File: src/rtl/lii_stream_wrapper_pk.sv
// LII phy <-> HLS kernel stream adapter: filtered FWFT input FIFO and lane packer with tkeep.
// Optional idle-timeout flush of partial beats is enabled by defining LII_PACK_TIMEOUT_EN.
module lii_stream_wrapper_pk #(
  parameter int unsigned IN_W         = 24,
  parameter int unsigned OUT_W        = 8,
  parameter int unsigned PW           = 64,
  parameter int unsigned DEPTH        = 8,
  parameter logic [7:0]  LOCAL_ID     = 8'h00,
  parameter logic [7:0]  DEST_ID      = 8'h01,
  parameter int unsigned FLUSH_CYCLES = 16,
  localparam int unsigned PACK        = PW / OUT_W
) (
  input  logic              aclk,
  input  logic              arst,
  input  logic [PW-1:0]     lii_in_p0_tdata,
  input  logic              lii_in_p0_tvalid,
  output logic              lii_in_p0_tready,
  input  logic [7:0]        lii_in_p0_src,
  input  logic [7:0]        lii_in_p0_dst,
  output logic [PW-1:0]     lii_out_p0_tdata,
  output logic              lii_out_p0_tvalid,
  input  logic              lii_out_p0_tready,
  output logic [PACK-1:0]   lii_out_p0_tkeep,
  output logic [7:0]        lii_out_p0_src,
  output logic [7:0]        lii_out_p0_dst,
  output logic [IN_W-1:0]   pixel_stream_tdata,
  output logic              pixel_stream_tvalid,
  input  logic              pixel_stream_tready,
  input  logic [OUT_W-1:0]  frame_stream_tdata,
  input  logic              frame_stream_tvalid,
  output logic              frame_stream_tready,
  output logic              ce,
  output logic [15:0]       drop_cnt
);

  localparam int unsigned AW = $clog2(DEPTH);
  localparam int unsigned CW = $clog2(PACK + 1);

  // ---------------- input filter and FWFT FIFO ----------------
  logic [IN_W-1:0] mem [DEPTH];
  logic [AW:0]     wptr, rptr;
  logic            full, empty, push, pop, drop;
  logic            unused_in;

  assign unused_in = ^{lii_in_p0_src, lii_in_p0_tdata};

  assign full  = (wptr[AW] != rptr[AW]) && (wptr[AW-1:0] == rptr[AW-1:0]);
  assign empty = (wptr == rptr);
  assign push  = lii_in_p0_tvalid && !full && (lii_in_p0_dst == LOCAL_ID);
  assign drop  = lii_in_p0_tvalid && !full && (lii_in_p0_dst != LOCAL_ID);
  assign pop   = !empty && pixel_stream_tready;

  assign lii_in_p0_tready    = !full;
  assign pixel_stream_tvalid = !empty;
  assign pixel_stream_tdata  = mem[rptr[AW-1:0]];

  always_ff @(posedge aclk) begin
    if (arst) begin
      wptr     <= '0;
      rptr     <= '0;
      drop_cnt <= '0;
    end else begin
      if (push) wptr <= wptr + {{AW{1'b0}}, 1'b1};
      if (pop)  rptr <= rptr + {{AW{1'b0}}, 1'b1};
      if (drop && drop_cnt != 16'hFFFF) drop_cnt <= drop_cnt + 16'd1;
    end
  end

  always_ff @(posedge aclk) begin
    if (push) mem[wptr[AW-1:0]] <= lii_in_p0_tdata[IN_W-1:0];
  end

  // ---------------- output packer ----------------
  logic [PW-1:0]   acc, obuf, acc_masked;
  logic [PACK-1:0] okeep, keep_mask;
  logic [CW-1:0]   cnt;
  logic            ov, fl, acc_ready, transfer, accept;

  assign acc_ready = (cnt == CW'(PACK)) || fl;
  assign transfer  = acc_ready && (!ov || lii_out_p0_tready);
  assign frame_stream_tready = ((cnt < CW'(PACK)) && !fl) || transfer;
  assign accept    = frame_stream_tvalid && frame_stream_tready;
  assign ce        = frame_stream_tready;

  always_comb begin
    keep_mask  = '0;
    acc_masked = '0;
    for (int i = 0; i < int'(PACK); i++) begin
      if (i < int'(cnt)) begin
        keep_mask[i]                   = 1'b1;
        acc_masked[i*OUT_W +: OUT_W]   = acc[i*OUT_W +: OUT_W];
      end
    end
  end

  always_ff @(posedge aclk) begin
    if (arst) begin
      acc   <= '0;
      cnt   <= '0;
      obuf  <= '0;
      okeep <= '0;
      ov    <= 1'b0;
    end else if (transfer) begin
      obuf  <= acc_masked;
      okeep <= keep_mask;
      ov    <= 1'b1;
      acc   <= '0;
      cnt   <= '0;
      // A word arriving alongside the transfer starts the next beat in lane 0.
      if (accept) begin
        acc[OUT_W-1:0] <= frame_stream_tdata;
        cnt            <= CW'(1);
      end
    end else begin
      if (lii_out_p0_tready) ov <= 1'b0;
      if (accept) begin
        acc[int'(cnt)*OUT_W +: OUT_W] <= frame_stream_tdata;
        cnt                           <= cnt + CW'(1);
      end
    end
  end

`ifdef LII_PACK_TIMEOUT_EN
  logic [15:0] idle;

  always_ff @(posedge aclk) begin
    if (arst) begin
      idle <= '0;
      fl   <= 1'b0;
    end else begin
      if (accept || transfer || cnt == '0) begin
        idle <= '0;
      end else if (idle != 16'(FLUSH_CYCLES)) begin
        idle <= idle + 16'd1;
      end
      if (transfer) begin
        fl <= 1'b0;
      end else if (idle == 16'(FLUSH_CYCLES) && cnt != '0 && cnt != CW'(PACK)) begin
        fl <= 1'b1;
      end
    end
  end
`else
  assign fl = 1'b0;
`endif

  assign lii_out_p0_tdata  = obuf;
  assign lii_out_p0_tkeep  = okeep;
  assign lii_out_p0_tvalid = ov;
  assign lii_out_p0_src    = LOCAL_ID;
  assign lii_out_p0_dst    = DEST_ID;

endmodule

File: config.mk
export PLATFORM = ihp-sg13g2
export DESIGN_NAME = lii_stream_wrapper_pk
export DESIGN_NICKNAME = d
export VERILOG_FILES = /design/src/rtl/lii_stream_wrapper_pk.sv
export SDC_FILE = /design/constraint.sdc
export NUM_CORES = 1
export LEC_CHECK = 0
export ABC_AREA = 1
export BUFFER_PORTS_ARGS = -buffer_cell sg13g2_buf_2
export CAP_MARGIN = 20
export CORE_UTILIZATION = 40
export CTS_BUF_LIST = sg13g2_buf_4 sg13g2_buf_8
export DETAILED_ROUTE_END_ITERATION = 8
export GPL_ROUTABILITY_DRIVEN = 0
export HOLD_SLACK_MARGIN = 0.12
export PLACE_DENSITY = 0.59
export SYNTH_ARGS = -nofsm -noshare
export SYNTH_HDL_FRONTEND = slang
export SYNTH_SLANG_ARGS = --single-unit
File: constraint.sdc
create_clock -name aclk -period 1.87 [get_ports aclk]
set_clock_uncertainty 0.1 [all_clocks]
set_input_delay 0.187 -clock aclk [delete_from_list [all_inputs] [get_ports aclk]]
set_output_delay 0.187 -clock aclk [all_outputs]
set_load 0.02 [all_outputs]
File: ihp-sg13g2_excerpts/config.mk
# Excerpt of ihp-sg13g2/config.mk
# The design's config.mk overrides what is set with ?=.
export DONT_USE_CELLS += \
sg13g2_lgcp_1 \
sg13g2_sighold \
sg13g2_slgcp_1 \
sg13g2_dfrbp_2
export IO_PLACER_V ?= Metal2
export IO_PLACER_H ?= Metal3
export CORE_MARGIN ?= 17.5
export PLACE_DENSITY ?= 0.65
export MIN_ROUTING_LAYER    ?= Metal2
export MAX_ROUTING_LAYER    ?= Metal5
File: ihp-sg13g2_excerpts/tech.lef
# Excerpt of ihp-sg13g2/lef/sg13g2_tech.lef
LAYER Metal2
  TYPE ROUTING ;
  DIRECTION VERTICAL ;
  PITCH 0.48 ;
  WIDTH 0.20 ;
END Metal2
LAYER Metal3
  TYPE ROUTING ;
  DIRECTION HORIZONTAL ;
  PITCH 0.42 ;
  WIDTH 0.20 ;
END Metal3
LAYER Metal4
  TYPE ROUTING ;
  DIRECTION VERTICAL ;
  PITCH 0.48 ;
  WIDTH 0.20 ;
END Metal4
LAYER Metal5
  TYPE ROUTING ;
  DIRECTION HORIZONTAL ;
  PITCH 0.42 ;
  WIDTH 0.20 ;
END Metal5
# Excerpt of ihp-sg13g2/lef/sg13g2_stdcell.lef
SITE CoreSite
  CLASS CORE ;
  SIZE 0.48 BY 3.78 ;
END CoreSite
File: ihp-sg13g2_excerpts/setRC.tcl
# Excerpt of ihp-sg13g2/setRC.tcl
# kohm/um and pF/um, for estimates until the routed wires are extracted.
set_layer_rc -layer Metal2 -resistance 2.53519E-03 -capacitance 1.69121E-04
set_layer_rc -layer Metal3 -resistance 1.54329E-03 -capacitance 1.82832E-04
set_layer_rc -layer Metal4 -resistance 6.31424E-04 -capacitance 1.66454E-04
set_layer_rc -layer Metal5 -resistance 6.84051E-04 -capacitance 8.57431E-05
set_wire_rc -signal -resistance 2.07259E-03 -capacitance 1.73072E-04
set_wire_rc -clock -resistance 2.48603E-03 -capacitance 1.44812E-04
File: ihp-sg13g2_excerpts/cells.lib
/* Excerpt of the cell library that the flow read, with its values unchanged. Cells: for some kinds
   of gate, the type with the most total area after synthesis of the first run. Some cells of the
   worst setup path after layout of the first run are included. Delay tables are given for some arcs
   of that path, cut to the rows and columns near its slews and loads. Further tables are examples,
   with their first few index points only. Other cells, attributes and tables are omitted. */
/* ihp-sg13g2/lib/sg13g2_stdcell_typ_1p20V_25C.lib */
library (sg13g2_stdcell_typ_1p20V_25C) {
  delay_model : table_lookup;
  capacitive_load_unit (1,pf);
  leakage_power_unit : "1pW";
  time_unit : "1ns";
  voltage_unit : "1V";
  input_threshold_pct_fall : 50;
  input_threshold_pct_rise : 50;
  nom_temperature : 25;
  nom_voltage : 1.2;
  output_threshold_pct_fall : 50;
  output_threshold_pct_rise : 50;
  slew_lower_threshold_pct_fall : 20;
  slew_lower_threshold_pct_rise : 20;
  slew_upper_threshold_pct_fall : 80;
  slew_upper_threshold_pct_rise : 80;
  operating_conditions (sg13g2_stdcell_typ_1p20V_25C) {
    process : 1;
    temperature : 25;
    voltage : 1.2;
  }
  power_lut_template (POWER_7x7ds1) {
    variable_1 : input_transition_time;
    variable_2 : total_output_net_capacitance;
  }
  lu_table_template (TIMING_DELAY_7x7ds1) {
    variable_1 : input_net_transition;
    variable_2 : total_output_net_capacitance;
  }
  power_lut_template (passive_POWER_7x1ds1) {
    variable_1 : input_transition_time;
  }
  cell (sg13g2_a21oi_1) {
    area : 9.072;
    cell_leakage_power : 114.477;
    pin (Y) {
      direction : "output";
      function : "!((A1*A2)+B1)";
    }
    pin (A1) {
      direction : "input";
      capacitance : 0.00301392;
    }
    pin (A2) {
      direction : "input";
      capacitance : 0.00304949;
    }
    pin (B1) {
      direction : "input";
      capacitance : 0.00287829;
    }
  }
  cell (sg13g2_buf_2) {
    area : 9.072;
    pin (X) {
      direction : "output";
      function : "A";
      timing () {
        related_pin : "A";
        timing_sense : positive_unate;
        timing_type : combinational;
        cell_fall (TIMING_DELAY_7x7ds1) {
          index_1 ("0.0966, 0.174");
          index_2 ("0.001, 0.0468, 0.078");
          values ( \
            "0.0973287, 0.160149, 0.195372", \
            "0.121182, 0.185907, 0.221283" \
          );
        }
      }
    }
    pin (A) {
      direction : "input";
      capacitance : 0.00261926;
    }
  }
  cell (sg13g2_dfrbpq_1) {
    area : 48.9888;
    cell_leakage_power : 510.516;
    pin (Q) {
      direction : "output";
      function : "IQ";
    }
    pin (CLK) {
      direction : "input";
      capacitance : 0.00276968;
      internal_power () {
        rise_power (passive_POWER_7x1ds1) {
          index_1 ("0.0186, 0.0966");
          values ( \
            "0.0110468, 0.0106605" \
          );
        }
      }
    }
    pin (D) {
      direction : "input";
      capacitance : 0.00141962;
    }
    pin (RESET_B) {
      direction : "input";
      capacitance : 0.00508666;
    }
    ff (IQ,IQN) {
      clear : "RESET_B'";
      clocked_on : "CLK";
      next_state : "D";
    }
  }
  cell (sg13g2_dfrbpq_2) {
    area : 50.8032;
    pin (Q) {
      direction : "output";
      function : "IQ";
      timing () {
        related_pin : "CLK";
        timing_sense : non_unate;
        timing_type : rising_edge;
        cell_rise (TIMING_DELAY_7x7ds1) {
          index_1 ("0.0186, 0.0966");
          index_2 ("0.001, 0.0468");
          values ( \
            "0.167479, 0.239245", \
            "0.205028, 0.276785" \
          );
        }
      }
    }
    pin (CLK) {
      direction : "input";
      capacitance : 0.00277906;
    }
    pin (D) {
      direction : "input";
      capacitance : 0.00142328;
    }
    pin (RESET_B) {
      direction : "input";
      capacitance : 0.00513072;
    }
    ff (IQ,IQN) {
      clear : "RESET_B'";
      clocked_on : "CLK";
      next_state : "D";
    }
  }
  cell (sg13g2_inv_1) {
    area : 5.4432;
    cell_leakage_power : 63.0032;
    pin (Y) {
      direction : "output";
      function : "!(A)";
    }
    pin (A) {
      direction : "input";
      capacitance : 0.00286745;
    }
  }
  cell (sg13g2_nand2_1) {
    area : 7.2576;
    cell_leakage_power : 81.2456;
    pin (Y) {
      direction : "output";
      function : "!(A*B)";
      timing () {
        related_pin : "A";
        timing_sense : negative_unate;
        timing_type : combinational;
        cell_fall (TIMING_DELAY_7x7ds1) {
          index_1 ("0.0186, 0.0966, 0.174");
          index_2 ("0.001, 0.0234");
          values ( \
            "0.0301493, 0.124142", \
            "0.0529312, 0.165599", \
            "0.0657727, 0.201198" \
          );
        }
      }
    }
    pin (A) {
      direction : "input";
      capacitance : 0.00288593;
    }
    pin (B) {
      direction : "input";
      capacitance : 0.00297812;
    }
  }
  cell (sg13g2_nand2_2) {
    area : 10.8864;
    pin (Y) {
      direction : "output";
      function : "!(A*B)";
      timing () {
        related_pin : "B";
        timing_sense : negative_unate;
        timing_type : combinational;
        cell_fall (TIMING_DELAY_7x7ds1) {
          index_1 ("0.0186, 0.0966, 0.174");
          index_2 ("0.001, 0.0468");
          values ( \
            "0.0335398, 0.133185", \
            "0.0573555, 0.170153", \
            "0.0707263, 0.201703" \
          );
        }
      }
    }
    pin (A) {
      direction : "input";
      capacitance : 0.00559162;
    }
    pin (B) {
      direction : "input";
      capacitance : 0.00571313;
    }
  }
  cell (sg13g2_nor3_2) {
    area : 16.3296;
    pin (Y) {
      direction : "output";
      function : "!(A+B+C)";
      timing () {
        related_pin : "A";
        timing_sense : negative_unate;
        timing_type : combinational;
        cell_rise (TIMING_DELAY_7x7ds1) {
          index_1 ("0.0186, 0.0966, 0.174, 0.3294");
          index_2 ("0.001, 0.0468, 0.078");
          values ( \
            "0.0698204, 0.274513, 0.411829", \
            "0.0948904, 0.301871, 0.439684", \
            "0.109775, 0.323608, 0.461461", \
            "0.128533, 0.362803, 0.502901" \
          );
        }
      }
      timing () {
        related_pin : "B";
        timing_sense : negative_unate;
        timing_type : combinational;
        cell_rise (TIMING_DELAY_7x7ds1) {
          index_1 ("0.0186, 0.0966");
          index_2 ("0.001, 0.0468");
          values ( \
            "0.0646975, 0.269395", \
            "0.0892436, 0.298488" \
          );
        }
      }
      timing () {
        related_pin : "C";
        timing_sense : negative_unate;
        timing_type : combinational;
        cell_rise (TIMING_DELAY_7x7ds1) {
          index_1 ("0.0966, 0.174, 0.3294");
          index_2 ("0.001, 0.0468");
          values ( \
            "0.0695274, 0.282839", \
            "0.0837911, 0.313448", \
            "0.103388, 0.372808" \
          );
        }
      }
    }
    pin (A) {
      direction : "input";
      capacitance : 0.00575969;
    }
    pin (B) {
      direction : "input";
      capacitance : 0.0057518;
    }
    pin (C) {
      direction : "input";
      capacitance : 0.00557185;
    }
  }
  cell (sg13g2_o21ai_1) {
    area : 9.072;
    cell_leakage_power : 126.64;
    pin (Y) {
      direction : "output";
      function : "!((A1+A2)*B1)";
      internal_power () {
        related_pin : "B1";
        rise_power (POWER_7x7ds1) {
          index_1 ("0.0186, 0.0966, 0.174");
          index_2 ("0.001, 0.0234, 0.039");
          values ( \
            "0.00172614, 0.00224959, 0.00224182", \
            "0.00156982, 0.00200902, 0.00204874", \
            "0.00172095, 0.00186158, 0.00200056" \
          );
        }
      }
    }
    pin (A1) {
      direction : "input";
      capacitance : 0.00337155;
    }
    pin (A2) {
      direction : "input";
      capacitance : 0.0033406;
    }
    pin (B1) {
      direction : "input";
      capacitance : 0.00320963;
    }
  }
}
# Word level (Yosys, flattened, before mapping)
# Memories as Yosys holds them, arrays and structs flattened. A register that Yosys moved wholly into a read port is not among the register bits.
# Cells that the tools add are included.
[op_classes]
n_addsub = 5
magnitude_cmp = 9
n_eq_ne = 5
shift = 2
n_mux = 29
n_reduce_logical = 18
[ops]
columns = ["op", "n"]
rows = [
  ["8-bit 2-to-1 mux", 11],
  ["64-bit bitwise mux", 1],
  ["8-bit by 34-bit variable shift with 64-bit output (first input constant)", 1],
  ["8-bit by 34-bit variable part select with 64-bit output", 1],
  ["7-bit negation with 34-bit output", 1],
  ["16-bit by 1-bit adder with 16-bit output (second input constant)", 1],
  ["3-bit by 4-bit less-than comparator with 1-bit output (first input constant)", 4],
  ["16-bit inequality test (second input constant)", 1],
  ["1-bit 2-to-1 mux", 13],
  ["4-bit by 1-bit adder with 4-bit output (second input constant)", 3],
  ["1-bit logical AND", 8],
  ["8-bit logical NOT", 1],
  ["1-bit by 4-bit less-than comparator with 1-bit output (first input constant)", 2],
  ["2-bit by 4-bit less-than comparator with 1-bit output (first input constant)", 2],
  ["4-bit 2-to-1 mux", 2],
  ["8-bit nonzero test", 1],
  ["3-bit 2-to-1 mux", 2],
  ["4-bit equality test", 1],
  ["4-bit equality test (second input constant)", 1],
  ["4-bit less-than comparator (second input constant)", 1],
  ["2-bit nonzero test", 2],
  ["3-bit equality test", 1],
  ["1-bit logical NOT", 3],
  ["1-bit logical OR", 2],
  ["2 further kinds", 2],
]
[word_totals]
regBits = 165
mem_bits_rw = 192
inputBits = 94
out_inout_bits = 133
elab_cells = 78
mem_count = 1
[mem_list]
columns = ["memory", "depth", "word_bits", "rd", "rd_ports_with_merged_regs", "wr", "line", "text"]
rows = [
  ["mem", 8, 24, 1, 1, 1, "40", "logic [IN_W-1:0] mem [DEPTH];"],
]

# Depth between registers and ports, before layout
# Gate-level depths: netlist of the first run.
[logic_depth]
word_depth = 7
ltp_mapped = 14
ltp_nobuf = 13

# Least setup slack after synthesis of the first run
# No wires, ideal clock.
[synth_path]
kind = "reg-to-reg"
startpoint = "register drop_cnt[0]"
endpoint = "register drop_cnt[3]"
setup_ps = 121
arrival_ps = 1306
required_ps = 1649
setup_slack_ps = 344
path_stages_with_launch = 13
path_buffers = 2
period_less_slack_ps = 1526
path_cell_list = "dfrbpq_1 > nand2_2 > nor3_2 > nand3_1 > nor3_2 > nand3_1 > nor3_2 > nand3_1 > buf_4 > buf_16 > nand3_1 > nand2_2 > nor2_1"
[synth_via]
elab_chain_cells = 2
word_cells_on_any_way = 3
classes_between = "add/sub (1); eq/ne (1); reduce/logical (1)"
[synth_lines]
columns = ["item", "line", "text"]
rows = [
  ["from (decl)", "33", "output logic [15:0] drop_cnt"],
  ["from (signal assigned)", "65", "if (drop && drop_cnt != 16'hFFFF) drop_cnt <= drop_cnt + 16'd1;"],
  ["parallel branches: the longest is 2 deep, another holds 16-bit by 1-bit adder with 16-bit output", "n/a", ""],
]
# Several ways; the timed one is not identified.
# A chain may end at the register's enable or synchronous reset.

# Final worst setup path of the first run
[layout_path]
startpoint = "register drop_cnt[0]"
endpoint = "register drop_cnt[6]"
# Same word-level chain as after synthesis.

# Cells and area after synthesis of the first run, for the excerpt's cell types
[synth_cell_usage]
columns = ["cell", "n", "area_um2"]
rows = [
  ["dfrbpq_1", 360, 17636.0],
  ["o21ai_1", 398, 3610.7],
  ["nand2_1", 334, 2424.0],
  ["a21oi_1", 160, 1451.5],
  ["inv_1", 196, 1066.9],
  ["buf_2", 31, 281.2],
  ["nor3_2", 5, 81.6],
  ["nand2_2", 5, 54.4],
  ["types not in the excerpt (24)", 348, 3171.6],
  ["total", 1837, 29777.9],
]

# Slew, load and delay along the final worst setup path of the first run
# With extracted wires. A load is pins plus wire; the timer also models wire resistance, so a delay can differ from the table's value at that load.
[layout_launch]
kind = "reg-to-reg"
launch_clock_arrival_ns = 0.3089
[layout_path_arcs]
columns = ["cell", "arc", "edges", "input_wire_delay_ns", "in_slew_ns", "fanout", "load_cap_pF", "arc_delay_ns", "out_arrival_ns"]
rows = [
  ["dfrbpq_2", "CLK->Q", "rise->rise", 0.0000, 0.0354, 4, 0.0220, 0.2084, 0.5174],
  ["nand2_2", "B->Y", "rise->fall", 0.0002, 0.0567, 4, 0.0214, 0.0922, 0.6098],
  ["nor3_2", "B->Y", "fall->rise", 0.0004, 0.0800, 3, 0.0134, 0.1404, 0.7505],
  ["nand3_1", "A->Y", "rise->fall", 0.0002, 0.1191, 2, 0.0108, 0.1408, 0.8915],
  ["nor3_2", "A->Y", "fall->rise", 0.0001, 0.1205, 3, 0.0131, 0.1546, 1.0462],
  ["nand3_1", "C->Y", "rise->fall", 0.0002, 0.1176, 2, 0.0125, 0.1608, 1.2073],
  ["nor3_2", "C->Y", "fall->rise", 0.0002, 0.1275, 2, 0.0078, 0.1078, 1.3152],
  ["nand3_1", "C->Y", "rise->fall", 0.0000, 0.0980, 4, 0.0163, 0.1794, 1.4946],
  ["buf_2", "A->X", "fall->fall", 0.0002, 0.1556, 5, 0.0203, 0.1425, 1.6373],
  ["nand3_1", "A->Y", "fall->rise", 0.0002, 0.0465, 2, 0.0076, 0.0550, 1.6925],
  ["nand2_1", "A->Y", "rise->fall", 0.0000, 0.0536, 1, 0.0033, 0.0507, 1.7433],
  ["nor2b_1", "A->Y", "fall->rise", 0.0000, 0.0470, 1, 0.0046, 0.0659, 1.8092],
]
[layout_capture]
arrival_ns = 1.8093
required_ns = 1.9593
setup_slack_ns = 0.1501

==> run_results.csv, run 1 <==
group,metric,value,unit
worst_setup_path,path_buf_inv,1,
yosys,synth_most_common_cell,"o21ai_1",
detailed_routing,postRouteAntennaNets,0,
floorplan,nWellTaps,0,
final_layout,areaGrowthSynthToFinish,22.3,%
floorplan,dieArea,0.0948,mm2
worst_setup_path,cp-end-kind,"register",
yosys,syn_area_per_cell,16.2,um2
worst_setup_path,timing.rr.start,"drop_cnt[0]",
global_routing,grt_max_degree,9,
detailed_routing,drt-pass1-iter-count,5,
final_layout,fin_nets,2618,
yosys,ys_seq_area_share,59.2,%
yosys,syn_area,0.0298,mm2
final_layout,diodes,0,
yosys,synth_top_area_share,59.2,%
floorplan,core_area,0.0730,mm2
detailed_routing,avgViaCountPerCell,5.27,
clock_tree,cts_max_path_buffers,3,
hold_path,holdPathStages,2,
worst_setup_path,reg2regPathDepth,11,
worst_setup_path,startpoint_type,"register",
yosys,synthTopCellsByArea,"dfrbpq_1 59%, o21ai_1 12%, nand2_1 8.1%",
clock_tree,cts_buffers,54,
floorplan,die_h,308,um
worst_setup_path,required,1.96,ns
sta,setup_tns,0,ns
run_status,outcome,"finished clean",
worst_setup_path,max_stage_delay,0.21,ns
hold_path,worstHoldEndpoint,"lii_out_p0_tdata[41]",
yosys,synthCells,1837,
worst_setup_path,crit_type,"reg -> reg",
pwr,finalPower,15.2,mW
global_routing,overflow,0,
worst_setup_path,crit_top_cell,"nand3_1",
sta,max-slew-margin-rel,81.6,%
worst_setup_path,cp_top_family,"simple AND/OR/NAND/NOR gates",
worst_setup_path,critical_path_arrival,1.81,ns
sta,fanout_violations,0,
sta,final-setup-viol-count,0,
worst_setup_path,r2r-end,"drop_cnt[6]",
global_routing,grt_usage,7.91,%
sta,worst_pin_slew,0.462,ns
worst_setup_path,crit_chain,"nand2_2 > nor3_2 > nand3_1 > nor3_2 > nand3_1 > nor3_2 > nand3_1 > buf_2 > nand3_1 > nand2_1 > nor2b_1",
sta,fmax,581,MHz
yosys,synth_top_area_cell,"dfrbpq_1",
worst_setup_path,r2r_slack,0.15,ns
flow_run,drv_cap,0,
pwr,leakagePower,2440,nW
detailed_routing,wirelength,57.8,mm
pwr,p_per_area,417,mW/mm2
global_routing,grt_pass1_wl,89.4,mm
sta,hold_viol_final,0,
floorplan,dieWidth,308,um
yosys,synthTopCellsByCount,"398 x o21ai_1, 360 x dfrbpq_1, 334 x nand2_1, 196 x inv_1, 160 x a21oi_1",
floorplan,top_level_ports,227,
global_routing,antenna_found_initial,0,
final_layout,utilization,49.9,%
sta,whs,0.186,ns
detailed_routing,drt_iter0_markers,547,
yosys,yosys_warnings,1,
yosys,synthFlopType,"dfrbpq_1",
yosys,synth.distinct_cells,32,
global_routing,grt_pass1_vias,13591,
clock_tree,root_buffer,"buf_8",
clock_tree,cts_tree,"done",
floorplan,start_util,40.8,%
clock_tree,clk_latency,0.31,ns
worst_setup_path,crit_fanout,5,
detailed_routing,route.detailed.drc,0,
worst_setup_path,startpoint,"drop_cnt[0]",
detailed_routing,num_vias,13310,
placed_design,dp.final_hpwl,43.5,mm
placed_design,io_buffer_count,162,
final_layout,layout-drive-gt1-share,11.9,%
pwr,ir_worst_vdd,7.65,mV
detailed_routing,avgRoutedWirePerCell,22.9,um
hold_path,hold_class,"reg -> reg",
sta,report.final.slew_viol_count,0,
worst_setup_path,cp_slowest_cell,"dfrbpq_2",
yosys,synth_seq_cells,360,
clock_tree,cts.sinks,360,
hold_path,min_from,"lii_out_p0_tdata[41]",
clock_tree,htree_levels,3,
sta,fin_crit,1.72,ns
clock_tree,cts.clk_slew.worst_paths,0.04,ns
sta,finalCritPeriodShare,92.0,%
floorplan,rows,71,
routing by layer:
| metal | track usage [%] | up-vias | wire length, um |
|---|---|---|---|
| Metal1 | - | 7227 | - |
| Metal2 | 19.3 | 5935 | 31500 |
| Metal3 | 12.9 | 148 | 25500 |
| Metal4 | 0 | 0 | 827 |
| Metal5 | 0 | - | 0 |
report_power, final:
part           internal, mW  switching [mW]
Clock                  2.24            1.91
Sequential             10.5          0.0265
Combinational         0.154           0.331
registers in the layout, summed over array words and instances (netlist names), named ones only:
name and count:
lii_out_p0_tdata 64, rptr 4, lii_out_p0_tkeep 8, mem 192
cnt 4, lii_out_p0_tvalid 1, drop_cnt 16, acc 64
wptr 4
placed cells by master, fill, tap and decap left out, types with 37 or more instances in the layout:
cell type / n
dfrbpq_1: 357
tiehi: 361
a21oi_1: 160
o21ai_1: 398
nand2_1: 333
inv_1: 194
buf_1: 146
nor2_1: 136
dlygate4sd3_1: 37
buf_8: 65
buf_2: 197
stage by stage:
stage	worst slack, ns	cell area, um2	std cells
final	0.150	36400	2525
after global placement	0.0876	34300	2420
after global routing	-0.0354	36400	2525
after detailed placement	0.121	34300	2421
after floorplan	0.344	32500	2211
after CTS	0.0271	36300	2515
logic make-up (layout without fill, tap and decap cells):
group / count (synthesis) / in the layout / share of synthesized area [%]
AOI/OAI and AO/OA: 563 / 563 / 17.2
and+or+nand+nor: 538 / 538 / 13.7
DFF: 360 / 360 / 59.2
buffers and inverters: 342 / 656 / 7.91
muxes: 24 / 24 / 1.46
xor gates and xnor gates: 8 / 8 / 0.390
other: 2 / 376 / 0.0487
final cells by class:
cell class | count | area (um2)
fill | 4300 | 36600
sequential | 360 | 17600
multi-input combinational | 1133 | 9780
timing repair buffer | 402 | 3840
tie | 376 | 2730
clock buffer | 57 | 1340
inverter | 197 | 1080
worst min-delay path, delay by kind of cell, from the launching register on:
family / cells / cell delay (ns)
compound gates: 1 / 0.04
flops: 1 / 0.18
simple gates: 1 / 0.04
timing repair:
item,CTS,global route
endpoints found under the setup margin,7,105
pin swaps,0,6
hold endpoints to repair,250,0
hold buffers,37,0
resized for setup,5,18
setup buffers,0,10
how the worst max path moves through the flow:
| stage | depth (start not counted) | to |
|---|---|---|
| 2_1_floorplan | 12 | drop_cnt[3] |
| 4_1_cts | 8 | pixel_stream_tdata[5] |
| 3_5_place_dp | 9 | mem[4][10] |
| 6_report | 11 | drop_cnt[6] |
| 5_1_grt | 11 | drop_cnt[4] |
| 3_3_place_gp | 8 | acc[14] |
Note: power is estimated with default switching activity, not from simulation.
==> run 2, diff against run 1 <==
--- a/constraint.sdc
+++ b/constraint.sdc
@@ -4,2 +4,2 @@
 set_output_delay 0.187 -clock aclk [all_outputs]
-set_load 0.02 [all_outputs]
+set_load 0.005 [all_outputs]
==> run_results.csv, run 2 (synthesis gave the netlist of run 1 again) <==
group,metric,value,unit
placed_design,io_buffer_count,162,
final_layout,layout-drive-gt1-share,12.0,%
detailed_routing,postRouteAntennaNets,0,
worst_setup_path,r2r_slack,0.14,ns
sta,report.final.slew_viol_count,0,
final_layout,largest_reg_flops,192,
hold_path,hold_class,"reg -> reg",
clock_tree,clk_latency,0.31,ns
worst_setup_path,max_stage_delay,0.23,ns
clock_tree,cts_buffers,54,
worst_setup_path,cp_top_family,"buffers and inverters",
clock_tree,cts.sinks,360,
clock_tree,cts.clk_slew.worst_paths,0.03,ns
detailed_routing,metal2_length,31.5,mm
sta,fanout_violations,0,
worst_setup_path,startpoint_type,"register",
worst_setup_path,critical_path_arrival,1.45,ns
detailed_routing,drt-pass1-iter-count,4,
sta,final-setup-viol-count,0,
floorplan,nWellTaps,0,
global_routing,grt_pass1_vias,13628,
pwr,p_per_area,416,mW/mm2
sta,worst_pin_slew,0.504,ns
flow_run,drv_cap,0,
worst_setup_path,crit_fanout,8,
clock_tree,htree_levels,3,
worst_setup_path,path_buf_inv,5,
detailed_routing,metal4_length,638,um
final_layout,diodes,0,
worst_setup_path,reg2regPathDepth,11,
floorplan,start_util,40.8,%
clock_tree,cts_max_path_buffers,3,
floorplan,dieWidth,308,um
placed_design,dp.final_hpwl,43.7,mm
sta,fin_crit,1.73,ns
floorplan,core_area,0.0730,mm2
worst_setup_path,crit_path_end,"pixel_stream_tdata[4]",
clock_tree,root_buffer,"buf_8",
sta,max-slew-margin-rel,79.9,%
detailed_routing,avgViaCountPerCell,5.23,
worst_setup_path,crit_chain,"inv_4 > buf_2 > buf_8 > buf_1 > a21oi_1 > o21ai_1 > o21ai_1 > mux2_1 > buf_2",
run_status,outcome,"finished clean",
pwr,leakagePower,2450,nW
global_routing,grt_max_degree,9,
worst_setup_path,cp_num_cells,9,
floorplan,rows,71,
detailed_routing,avgRoutedWirePerCell,22.9,um
global_routing,overflow,0,
detailed_routing,route.detailed.drc,0,
worst_setup_path,crit_type,"reg -> out",
floorplan,dieArea,0.0948,mm2
detailed_routing,wirelength,57.7,mm
worst_setup_path,timing.rr.start,"drop_cnt[0]",
final_layout,mostFrequentLayoutCell,"o21ai_1",
sta,rsz0062_at_grt,"true",
sta,finalCritPeriodShare,92.7,%
worst_setup_path,r2r-end,"drop_cnt[4]",
detailed_routing,wl_metal3,25.6,mm
global_routing,grt_pass1_wl,89.6,mm
final_layout,layout_common_cells,"398 x o21ai_1, 361 x tiehi, 357 x dfrbpq_1",
detailed_routing,drt_iter0_markers,611,
final_layout,fin_nets,2618,
worst_setup_path,cp_slowest_cell,"dfrbpq_2",
pwr,ir_worst_vdd,6.21,mV
worst_setup_path,cp-end-kind,"output pin",
sta,fmax,577,MHz
final_layout,utilization,49.8,%
global_routing,grt_usage,7.89,%
global_routing,antenna_found_initial,0,
worst_setup_path,required,1.58,ns
detailed_routing,num_vias,13200,
pwr,finalPower,15.1,mW
floorplan,die_h,308,um
final_layout,areaGrowthSynthToFinish,22.3,%
clock_tree,cts_tree,"done",
sta,hold_viol_final,0,
floorplan,top_level_ports,227,
run 2: cell count changes in the layout (fill, tap and decap cells not counted), moves of 2 or more:
| cell | change |
|---|---|
| nor3_1 | -2 |
| buf_4 | -4 |
| nor2_2 | +3 |
| buf_1 | +4 |
| nor3_2 | +2 |
| nor2_1 | -3 |
run 2: metrics by stage:
step | worst slack (ns) | std cells | hold WS [ns] | setup TNS [ns] | instance area (um2)
floorplan | 0.408 | 2211 | 0.168 | 0 | 32500
global placement | 0.0956 | 2417 | 0.178 | 0 | 34300
detailed placement | 0.0417 | 2417 | 0.180 | 0 | 34300
CTS | 0.00139 | 2511 | 0.180 | 0 | 36200
global route | -0.0424 | 2525 | 0.198 | -0.0925 | 36400
finish | 0.137 | 2525 | 0.190 | 0 | 36400
run 2: how the worst min path moves through the flow:
stage / start / endpoint / slack [ns] / depth (start not counted)
2_1_floorplan: mem[1][0] / mem[1][0] / 0.17 / 2
3_3_place_gp: mem[2][16] / mem[2][16] / 0.18 / 2
3_5_place_dp: lii_out_p0_tdata[10] / lii_out_p0_tdata[10] / 0.18 / 2
4_1_cts: lii_in_p0_dst[5] / wptr[0] / 0.18 / 6
5_1_grt: mem[1][17] / mem[1][17] / 0.20 / 2
6_report: lii_out_p0_tdata[62] / lii_out_p0_tdata[62] / 0.19 / 2
run 2: area by class of cell:
class | count | area [um2]
fillers | 4255 | 36600
flip-flops and latches | 360 | 17600
multi-input cells | 1133 | 9810
repair buffers | 402 | 3800
tie cells | 376 | 2730
clock buffers | 57 | 1340
inverters | 197 | 1080
run 2: metal layers:
layer   track usage [%]  share of wire (%)
Metal3             12.8                 44
Metal2             19.3                 55
Metal4           0.0627                1.1
Metal5                0                  0
run 2: where the power goes:
group          total (mW)  internal [mW]  switching, mW
registers            10.5           10.5         0.0269
clock network        4.14           2.24           1.90
logic               0.461          0.156          0.305
total                15.1           12.9           2.23
run 2: what timing repair did:
action | 4_1_cts | 5_1_grt
hold buffers | 37 | 0
endpoints found under the setup margin | 16 | 140
setup buffers | 0 | 14
endpoints found under the hold margin | 234 | 0
pin swaps | 0 | 8
gates resized for setup | 8 | 25
run 2: worst register-to-register path: cells and delay by family, from the launching register on:
family | cells | stage delay [ns]
simple gates | 10 | 1.16
buf+inv | 1 | 0.15
flops | 1 | 0.21
==> run 3, diff against run 2 <==
- CAP_MARGIN: 20 -> 5
- REMOVE_ABC_BUFFERS: default -> 1
==> run_results.csv, run 3 (synthesis gave the netlist of run 1 again) <==
group,metric,value,unit
floorplan,dieArea,0.0948,mm2
run_status,outcome,"finished clean",
clock_tree,cts_tree,"done",
global_routing,grt_pass1_wl,88.3,mm
detailed_routing,postRouteAntennaNets,0,
detailed_routing,route.detailed.drc,0,
sta,finalCritPeriodShare,91.4,%
worst_setup_path,crit_chain,"xor2_1 > nor3_1 > nand2b_1 > nand2_1 > nor2b_2 > nand2_2 > nor2_2 > inv_1 > nor2_1 > buf_2 > buf_2 > nor2_1 > a21oi_1",
sta,fin_crit,1.71,ns
clock_tree,cts_max_path_buffers,3,
final_layout,nFillCells,4284,
floorplan,nWellTaps,0,
floorplan,rows,71,
sta,setup_tns,0,ns
pwr,leakagePower,2450,nW
placed_design,io_buffer_count,162,
final_layout,layout-drive-gt1-share,11.9,%
global_routing,grt_pass1_vias,13763,
sta,max-slew-margin-rel,83.4,%
floorplan,die_h,308,um
worst_setup_path,max_stage_delay,0.24,ns
clock_tree,cts_buffers,54,
sta,hold_viol_final,0,
global_routing,overflow,0,
detailed_routing,wl_metal3,27.2,mm
global_routing,grt_usage,7.73,%
final_layout,final_area,0.0364,mm2
floorplan,core_area,0.0730,mm2
pwr,p_per_area,416,mW/mm2
worst_setup_path,critical_path_arrival,1.79,ns
final_layout,final_cells,2520,
sta,worst_pin_slew,0.416,ns
final_layout,layout_common_cells,"398 x o21ai_1, 361 x tiehi, 360 x dfrbpq_1",
worst_setup_path,required,1.95,ns
placed_design,place_inst,2422,
clock_tree,cts.clk_slew.worst_paths,0.03,ns
final_layout,mostFrequentLayoutCell,"o21ai_1",
flow_run,drv_cap,0,
placed_design,placed_area,0.0344,mm2
final_layout,largest_reg_flops,192,
sta,final-setup-viol-count,0,
floorplan,start_util,40.8,%
global_routing,antenna_found_initial,0,
worst_setup_path,crit_type,"reg -> reg",
detailed_routing,num_vias,13011,
sta,fanout_violations,0,
placed_design,dp.final_hpwl,43.1,mm
detailed_routing,metal4_length,267,um
clock_tree,clk_latency,0.31,ns
clock_tree,root_buffer,"buf_8",
final_layout,areaGrowthSynthToFinish,22.2,%
floorplan,top_level_ports,227,
global_routing,grt_max_degree,9,
worst_setup_path,cp-end-kind,"register",
sta,report.final.slew_viol_count,0,
sta,fmax,585,MHz
clock_tree,cts.sinks,360,
final_layout,diodes,0,
worst_setup_path,path_buf_inv,3,
worst_setup_path,crit_fanout,8,
final_layout,utilization,49.8,%
worst_setup_path,cp_slowest_cell,"dfrbpq_1",
worst_setup_path,cp_top_family,"simple AND/OR/NAND/NOR gates",
pwr,ir_worst_vdd,8.69,mV
final_layout,multi_input_area,0.00978,mm2
detailed_routing,wirelength,56.6,mm
clock_tree,htree_levels,3,
floorplan,dieWidth,308,um
sta,rsz0062_at_grt,"false",
final_layout,seqCellArea,0.0176,mm2
detailed_routing,avgRoutedWirePerCell,22.5,um
worst_setup_path,startpoint_type,"register",
hold_path,hold_class,"in -> reg",
detailed_routing,metal2_length,29.1,mm
final_layout,fin_nets,2613,
detailed_routing,avgViaCountPerCell,5.16,
detailed_routing,drt-pass1-iter-count,4,
detailed_routing,drt_iter0_markers,474,
==> run 3: final timing paths <==
path / start / end / slack (ns) / cells past startpoint
max: wptr[1] / mem[7][2] / 0.16 / 13
min: lii_in_p0_tdata[9] / mem[7][9] / 0.15 / 3
max reg2reg: wptr[1] / mem[7][2] / 0.16 / 13
min reg2reg: lii_out_p0_tdata[11] / lii_out_p0_tdata[11] / 0.19 / 2
==> run 3: power breakdown <==
part | switching (mW) | internal, mW
Combinational | 0.297 | 0.150
Sequential | 0.0252 | 10.5
Clock | 1.90 | 2.24
Total | 2.22 | 12.9
==> run 3: final cells by class <==
class,count,share of cell area (%)
timing repair buffer,397,10.5
sequential,360,48.5
clock buffer,57,3.70
inverter,197,2.96
tie,376,7.50
multi-input combinational,1133,26.9
==> run 3: worst min-delay path, delay by kind of cell <==
family	cells	cell delay [ns]
AO/OA/AOI/OAI	1	0.09
buffers and inverters	2	0.21
==> run 3: timing repair <==
action                                  in CTS  in global routing
setup buffers                                0                  5
pin swaps                                    0                  2
hold buffers                                35                  1
hold endpoints to repair                   255                  1
resized for setup                            3                 11
gates cloned                                 0                  0
endpoints found under the setup margin       5                 73
==> run 3: layer usage <==
metal / share of wire, % / global-route usage [%] / vias up
Metal4: 0.47 / 0 / 0
Metal2: 51 / 17.5 / 5723
Metal1: - / - / 7213
Metal3: 48 / 13.7 / 75
Metal5: 0 / 0 / -
==> run 3: through the flow <==
stage	power, mW	hold slack (ns)	setup slack (ns)
after floorplan	10.9	0.137	-1.43
after global placement	11.0	0.178	0.102
after detailed placement	11.0	0.181	0.0837
after CTS	15.2	0.124	0.0208
after global routing	15.6	0.124	0.000301
final	15.1	0.145	0.161
